### src/rtl/prog_seq_pkg.sv
`default_nettype none
// =====================================================================
// prog_seq_pkg : shared types and constants for the program sequencer
// Rev 1.0
// =====================================================================
package prog_seq_pkg;

    typedef enum logic [1:0] {
        ST_IDLE   = 2'd0,
        ST_RUN    = 2'd1,
        ST_HALTED = 2'd2
    } state_t;

    localparam logic BR_REL = 1'b0;
    localparam logic BR_ABS = 1'b1;

    // Entry points of the resident programs: int2float, float2int, fixed-point mult
    localparam int NPROG_TBL = 3;
    localparam int PROG_BASE [NPROG_TBL] = '{0, 256, 512};

    function automatic int prog_base(input int idx);
        if (idx >= 0 && idx < NPROG_TBL) begin
            return PROG_BASE[idx];
        end
        return 0;
    endfunction

endpackage
`default_nettype wire

### src/rtl/prog_sequencer_pc_next_calc.sv
`default_nettype none
// =====================================================================
// pc_next_calc : combinational next-PC selection and wrap detection
// Rev 1.0
// =====================================================================
module pc_next_calc
    import prog_seq_pkg::*;
#(
    parameter int PCW = 10
) (
    input  logic [PCW-1:0] pc,
    input  logic           stall,
    input  logic           halt,
    input  logic           branch_en,
    input  logic           branch_type,
    input  logic           cmp_flag,
    input  logic [PCW-1:0] branch_target,
    output logic [PCW-1:0] next_pc,
    output logic           wrap_event
);

    // Two guard bits catch both carry-out and borrow of the signed relative add
    logic [PCW+1:0] w_rel_sum;
    assign w_rel_sum = {2'b00, pc} + {{2{branch_target[PCW-1]}}, branch_target};

    always_comb begin
        next_pc    = pc;
        wrap_event = 1'b0;
        if (stall || halt) begin
            next_pc    = pc;
        end else if (branch_en && cmp_flag) begin
            if (branch_type == BR_ABS) begin
                next_pc = branch_target;
            end else begin
                next_pc    = w_rel_sum[PCW-1:0];
                wrap_event = (w_rel_sum[PCW+1:PCW] != 2'b00);
            end
        end else begin
            next_pc    = pc + PCW'(1);
            wrap_event = &pc;
        end
    end

endmodule
`default_nettype wire

### src/rtl/prog_sequencer.sv
`default_nettype none
// =====================================================================
// prog_sequencer : fetch/run controller with program select and start/done
// Rev 1.0
// =====================================================================
module prog_sequencer
    import prog_seq_pkg::*;
#(
    parameter int PCW   = 10,
    parameter int NPROG = 3,
    parameter int PSW   = 2,
    parameter int CCW   = 16
) (
    input  logic           clk,
    input  logic           reset,
    input  logic           start,
    input  logic [PSW-1:0] prog_sel,
    input  logic           stall,
    input  logic           halt,
    input  logic           branch_en,
    input  logic           branch_type,
    input  logic           cmp_flag,
    input  logic [PCW-1:0] branch_target,
    output logic [PCW-1:0] pc,
    output logic           running,
    output logic           done,
    output logic [CCW-1:0] cycle_count,
    output logic           pc_wrap,
    output logic           bad_prog
);

    state_t         r_state;
    logic [PCW-1:0] r_pc;
    logic           r_running;
    logic           r_done;
    logic [CCW-1:0] r_cycle_count;
    logic           r_pc_wrap;
    logic           r_bad_prog;

    logic [PCW-1:0] w_next_pc;
    logic           w_wrap_event;
    logic           w_sel_ok;

    assign w_sel_ok = int'(prog_sel) < NPROG;

    pc_next_calc #(
        .PCW(PCW)
    ) u_pc_next_calc (
        .pc            (r_pc),
        .stall         (stall),
        .halt          (halt),
        .branch_en     (branch_en),
        .branch_type   (branch_type),
        .cmp_flag      (cmp_flag),
        .branch_target (branch_target),
        .next_pc       (w_next_pc),
        .wrap_event    (w_wrap_event)
    );

    always_ff @(posedge clk) begin
        if (reset) begin
            r_state       <= ST_IDLE;
            r_pc          <= '0;
            r_running     <= 1'b0;
            r_done        <= 1'b0;
            r_cycle_count <= '0;
            r_pc_wrap     <= 1'b0;
            r_bad_prog    <= 1'b0;
        end else begin
            case (r_state)
                ST_IDLE, ST_HALTED: begin
                    if (start) begin
                        if (w_sel_ok) begin
                            r_state       <= ST_RUN;
                            r_pc          <= PCW'(prog_base(int'(prog_sel)));
                            r_running     <= 1'b1;
                            r_done        <= 1'b0;
                            r_cycle_count <= '0;
                            r_pc_wrap     <= 1'b0;
                            r_bad_prog    <= 1'b0;
                        end else begin
                            r_bad_prog    <= 1'b1;
                        end
                    end
                end
                ST_RUN: begin
                    r_pc <= w_next_pc;
                    if (w_wrap_event) begin
                        r_pc_wrap <= 1'b1;
                    end
                    if (r_cycle_count != '1) begin
                        r_cycle_count <= r_cycle_count + CCW'(1);
                    end
                    // Stall masks halt so a multicycle access completes first
                    if (!stall && halt) begin
                        r_state   <= ST_HALTED;
                        r_running <= 1'b0;
                        r_done    <= 1'b1;
                    end
                end
                default: begin
                    r_state <= ST_IDLE;
                end
            endcase
        end
    end

    assign pc          = r_pc;
    assign running     = r_running;
    assign done        = r_done;
    assign cycle_count = r_cycle_count;
    assign pc_wrap     = r_pc_wrap;
    assign bad_prog    = r_bad_prog;

endmodule
`default_nettype wire

### config.mk
export PLATFORM = ihp-sg13g2
export DESIGN_NAME = prog_sequencer
export DESIGN_NICKNAME = d
export VERILOG_FILES = /design/src/rtl/prog_seq_pkg.sv /design/src/rtl/prog_sequencer_pc_next_calc.sv /design/src/rtl/prog_sequencer.sv
export SDC_FILE = /design/constraint.sdc
export NUM_CORES = 1
export LEC_CHECK = 0
export BUFFER_PORTS_ARGS = -buffer_cell sg13g2_buf_2
export CORE_MARGIN = 20
export CORE_UTILIZATION = 40
export DETAILED_ROUTE_END_ITERATION = 10
export PLACE_DENSITY = 0.63
export SLEW_MARGIN = 5
export SYNTH_ARGS = -nofsm -noshare
export SYNTH_HDL_FRONTEND = slang
export SYNTH_SLANG_ARGS = --single-unit
### constraint.sdc
create_clock -name clk -period 2 [get_ports clk]
set_clock_uncertainty 0.1 [all_clocks]
set_input_delay 0.2 -clock clk [delete_from_list [all_inputs] [get_ports clk]]
set_output_delay 0.2 -clock clk [all_outputs]
set_load 0.01 [all_outputs]
* Word level (Yosys, flattened, before mapping)
Index checks and enable logic that the tools add are counted.
** Word-level totals
- Logic and storage cells :: 71
- Register bits after elaboration :: 32
- Output and inout port bits :: 30
- Bits of input ports :: 20
** Cells by class
- Equality and inequality tests :: 9
- Reductions and logical operators :: 15
- Multiplexer cells :: 34
- Add/sub/neg operators :: 3
- Bitwise logic cells :: 1
- Order comparisons :: 2
** Operators by type and width (number)
- 10-bit 2-to-1 mux :: 8
- 32-bit binary-select mux with 2-bit select :: 1
- 16-bit 2-to-1 mux :: 3
- 32-bit by 3-bit greater-or-equal comparator with 1-bit output (second input constant) :: 1
- 2-bit NOT with 32-bit output :: 1
- 16-bit case mux with 2 select lines :: 1
- 10-bit case mux with 2 select lines :: 1
- 16-bit by 1-bit adder with 16-bit output (second input constant) :: 1
- 16-bit != test (second input constant) :: 1
- 4-bit AND reduction :: 4
- 1-bit 2-to-1 mux :: 13
- 11-bit by 10-bit adder with 12-bit output :: 1
- 10-bit by 1-bit adder with 10-bit output (second input constant) :: 1
- 2-bit != test (second input constant) :: 5
- 10-bit AND reduction :: 1
- 2-bit 2-to-1 mux :: 3
- 1-bit case mux with 2 select lines :: 3
- 2-bit case mux with 2 select lines :: 1
- 2-bit nonzero test :: 2
- 3-bit AND reduction :: 1
- 2-bit by 1-bit equality test with 1-bit output (second input constant) :: 1
- 2-bit equality test (second input constant) :: 1
- 1-bit logical AND :: 2
- 2-bit zero test :: 1
- 6 further kinds :: 6

* Longest topological paths before layout
- Depth in word-level cells :: 9
- Gate-level depth with buffers :: 10
- Mapped depth without buffers :: 8

* By module
Synthesis repeated with hierarchy kept, for this count alone.
** Unflattened totals
- Cell total of the unflattened synthesis :: 357
- Area total of the unflattened synthesis :: 4787.6 µm²
** By module, submodules not included
- prog_sequencer :: seq. area each 1567.6 µm², cells each 186, area each 2946.2 µm², times used 1
- pc_next_calc :: seq. area each 0.0 µm², cells each 171, area each 1841.4 µm², times used 1

* Least setup slack after synthesis
No wires, ideal clock.
- Path kind :: reg-to-reg
- Start :: register r_pc[5], in the netlist pc[5]
- End :: register r_pc_wrap, in the netlist pc_wrap
- Stages on the path, launching flop included :: 11
- Required time :: 1.762 ns
- Library setup time :: 0.138 ns
- Setup slack :: 0.334 ns
- Path buffers :: 2
- Arrival time :: 1.428 ns
- Cells stage by stage :: dfrbpq_1 > buf_8 > or2_2 > nand2_1 > a221oi_1 > a221oi_1 > buf_4 > a221oi_1 > and4_1 > o21ai_1 > a221oi_1
** Between the ends
- Cells in the longest elaborated chain, start to end :: 7
- Elaborated cells on any way between the ends :: 8
** Ends and longest elaborated chain
- from (decl) :: line prog_sequencer.sv:33 : logic [PCW-1:0] r_pc;
- from (signal assigned) :: line prog_sequencer.sv:75 : r_pc <= PCW'(prog_base(int'(prog_sel)));
- from (signal assigned) :: line prog_sequencer.sv:87 : r_pc <= w_next_pc;
- 11-bit by 10-bit adder with 12-bit output :: line prog_sequencer_pc_next_calc.sv:24 : assign w_rel_sum = {2'b00, pc} + {{2{branch_target[PCW-1]}}, branch_target};
- 2-bit nonzero test :: line prog_sequencer_pc_next_calc.sv:36 : wrap_event = (w_rel_sum[PCW+1:PCW] != 2'b00);
- 1-bit 2-to-1 mux :: line prog_sequencer_pc_next_calc.sv:32 : if (branch_type == BR_ABS) begin
- 1-bit 2-to-1 mux (*) :: line prog_sequencer_pc_next_calc.sv:31 : end else if (branch_en && cmp_flag) begin
- 1-bit 2-to-1 mux (*) :: line prog_sequencer_pc_next_calc.sv:29 : if (stall || halt) begin
- 2-bit by 1-bit != test with 1-bit output (no source line) (*)
- 4-bit AND reduction (no source line) (*)
- to (signal assigned) :: line prog_sequencer.sv:67 : r_pc_wrap <= 1'b0;
- to (signal assigned) :: line prog_sequencer.sv:79 : r_pc_wrap <= 1'b0;
- to (signal assigned) :: line prog_sequencer.sv:89 : r_pc_wrap <= 1'b1;
- to (decl) :: line prog_sequencer.sv:37 : logic r_pc_wrap;
Mark *: on every way between the ends. The rest lies on a longest branch, timed or not.
A chain may end at the register's enable or synchronous reset.

* Final worst setup path
Same ends and word-level chain as after synthesis.

==> qor.log <==
qor: outcome.outcome finished, final reports clean
qor: final_layout.mostFrequentLayoutCell sg13g2_buf_2
qor: final_layout.diodes 0
qor: worst_setup_path.worst_ep_arrival_time 1800 ps
qor: synthesis.synth_top_area_frac 0.345
qor: routing.detail_route.first_pass.iterations 4
qor: timing.fanout_violations 0
qor: worst_setup_path.startpoint_type_of_the_worst_setup_path flip-flop
qor: die.fp.dieH 147 um
qor: clock_network.cts.htree.levels 3
qor: final_layout.post_route_cells_drive_above_1_share 0.139
qor: worst_setup_path.reg2reg_slack 180 ps
qor: pwr.leakage 358 nW
qor: routing.routed-via-count 2,600
qor: clock_network.worstSkewPairLatency 220 ps
qor: timing.final-max-slew-violation-count 0
qor: timing.finalHoldWorstSlack 44.7 ps
qor: timing.max-slew-margin-rel 0.846
qor: timing.final.period_utilization 0.909
qor: pwr.p_per_area 259 nW/um^2
qor: routing.topRoutingLayerUsed Metal5
qor: final_layout.mostFrequentLayoutCells sg13g2_buf_2, sg13g2_nor2_1, sg13g2_a21oi_1
qor: synthesis.synth.largest_area_cell sg13g2_dfrbpq_1
qor: die.die_w 147 um
qor: clock_network.tritoncts.num_buffers 9
qor: final_layout.final_cell_area 5290 um^2
qor: pwr.design_power_total 1.37 mW
qor: routing.drt_iter0_drc 153
qor: die.top_level_ports 50
qor: worst_setup_path.category_of_the_worst_setup_path_capture_point flip-flop
qor: worst_hold_path.hold_end done
qor: worst_setup_path.path_max_fanout 7
qor: global_route.global_route.overflow_total 0
qor: routing.wirelength_per_cell 23.0 um
qor: clock_network.cts_sinks 32
qor: worst_setup_path.worstReg2RegEnd pc_wrap
qor: die.tap_cell_instance_count 0
qor: synthesis.ys_warn_count 1
qor: synthesis.post_synth_instance_area 4550 um^2
qor: routing.postRouteWirelength 10,100 um
qor: synthesis.synthesis.area_per_instance 13.1 um^2
qor: die.floorplan.core_area 10,800 um^2
qor: placed_design.port_buffers 49
qor: placed_design.post-dp-hpwl 7990 um
qor: routing.vias_per_cell 5.94
qor: routing.drc 0
qor: placed_design.dpl_cell_area 5160 um^2
qor: final_layout.final_util 0.488
qor: clock_network.post_cts_resize_count 0
qor: clock_network.max-clock-path-buffers 2
qor: clock_network.cts_post_setup_buffers_inserted 0
qor: run.drv.max_cap_violation_count 0
qor: synthesis.post_synth_inst_count 347
qor: global_route.number_of_global_route_vias_before_repair 2,586
qor: placed_design.gp_routability_congestion 0.517
qor: die.initial_utilization 0.420
qor: pwr.max-vdd-ir-drop 2.06 mV
qor: routing.detailroute.wirelength.metal4 410 um
qor: synthesis.synth.lib_cells_used.distinct 32
qor: clock_network.ctsRootBufferMaster sg13g2_buf_4
qor: synthesis.synth_top_cells_by_area sg13g2_dfrbpq_1, sg13g2_a21oi_1, sg13g2_o21ai_1
qor: worst_setup_path.r2r_cells 8
qor: die.die_area 21,500 um^2
qor: routing.route.antenna.remaining_nets 0
qor: timing.max_freq 0.550 GHz
qor: final_layout.synthToLayoutAreaGrowth 16.2%
qor: global_route.grt_max_degree 9
qor: final_layout.number_of_nets_in_the_layout 460
qor: timing.finalSetupTns 0 ps
qor: worst_hold_path.whs_path_depth 2
qor: die.rows 27
qor: synthesis.seq_area_frac_synth 0.345
qor: global_route.globalRouteTotalUtil 0.0658
qor: worst_hold_path.hp-class in -> reg
qor: clock_network.cts_tree done
qor: timing.rsz0062_at_grt false
qor: worst_setup_path.timing_worst_setup_path_type reg -> reg
qor: worst_setup_path.required_time_at_the_endpoint_of_the_critical_path 1980 ps
qor: worst_hold_path.hold_path.startpoint reset
qor: global_route.grt_antenna_before_repair 0
qor: timing.final-hold-violation-count 0
qor: worst_setup_path.worst_reg2reg_path_startpoint pc[5]
qor: global_route.grt_pass1_wl 16,100 um
qor: final_layout.fill_cells 695
qor: timing.finalWorstPathRequiredPeriod 1820 ps
qor: timing.tightestPinTransition 385 ps
qor: routing.metal3_length 4320 um
qor: clock_network.hold_buffers 0
qor: routing.drt-metal2-wl 5290 um
qor: timing.finalSetupViolations 0
qor: synthesis.postSynthRegisterBits 32
qor: synthesis.postSynth.topFlopCell sg13g2_dfrbpq_1
qor: clock_network.clk_pin_slew 40 ps
-- worst max-delay path: stages, from the launching register on --
cell and delay (ps):
sg13g2_dfrbpq_1 260, sg13g2_or2_2 150, sg13g2_nand2_1 80, sg13g2_a221oi_1 160, sg13g2_a221oi_1 140, sg13g2_a221oi_1 340
sg13g2_and4_1 240, sg13g2_o21ai_1 80, sg13g2_a221oi_1 120
-- Yosys cell counts (4+ instances only) --
cell type        instances
sg13g2_or2_1             9
sg13g2_and4_1            4
sg13g2_mux2_1            4
sg13g2_xnor2_1           9
sg13g2_a21oi_1          39
sg13g2_and2_1           13
sg13g2_xor2_1            4
sg13g2_a22oi_1           9
sg13g2_nand2b_1          7
sg13g2_inv_1            19
sg13g2_or3_1             5
sg13g2_buf_1             9
sg13g2_and3_1            5
sg13g2_nand2_1          32
sg13g2_o21ai_1          38
sg13g2_nor2_1           41
sg13g2_nand3_1          15
sg13g2_dfrbpq_1         32
sg13g2_a221oi_1         11
sg13g2_nor3_1           15
sg13g2_a21o_1            4
-- state kept, by name, indices dropped and copies added, names as in the netlist --
signal,flops
cycle_count,16
pc,10
r_state,2
bad_prog,1
done,1
pc_wrap,1
running,1
-- cell type report --
| cell class | instances | area (um^2) | area share |
|---|---|---|---|
| clock buffer | 9 | 131 | 0.0247 |
| tie | 32 | 232 | 0.0439 |
| inverter | 19 | 103 | 0.0196 |
| multi-input combinational | 277 | 2660 | 0.504 |
| sequential | 32 | 1570 | 0.296 |
| timing repair buffer | 69 | 590 | 0.112 |
-- through the flow --
| stage | instances | setup slack (ps) |
|---|---|---|
| 2_1_floorplan | 378 | 334 |
| 3_3_place_gp | 429 | 232 |
| 3_5_place_dp | 429 | 187 |
| 4_1_cts | 438 | 172 |
| 5_1_grt | 438 | 27.8 |
| 6_report | 438 | 183 |
-- routing by layer --
layer / vias to the layer above / track usage
Metal1: 1388 / -
Metal2: 1149 / 0.170
Metal3: 61 / 0.0987
Metal4: 2 / 0.00365
Metal5: - / 0
-- report_power, final --
part	total [mW]	internal, mW	switching, mW
Combinational	0.165	0.0570	0.108
Clock	0.314	0.164	0.150
Sequential	0.890	0.882	0.00782
-- how the worst max path moves through the flow --
stage / from / end / slack (ps)
floorplan: pc[5] / pc_wrap / 330
global placement: branch_target[1] / pc[7] / 230
detailed placement: branch_target[0] / pc_wrap / 190
CTS: pc[5] / pc_wrap / 170
global route: pc[6] / pc_wrap / 30
finish: pc[5] / pc_wrap / 180
-- cell families after synthesis --
group	synth area share
DFF	0.345
xor gates and xnor gates	0.0415
and+or+nand+nor	0.304
buffers and inverters	0.0682
AOI/OAI and AO/OA	0.225
muxes	0.0160
other	0.00160
Power figures use the tool's default switching activity.
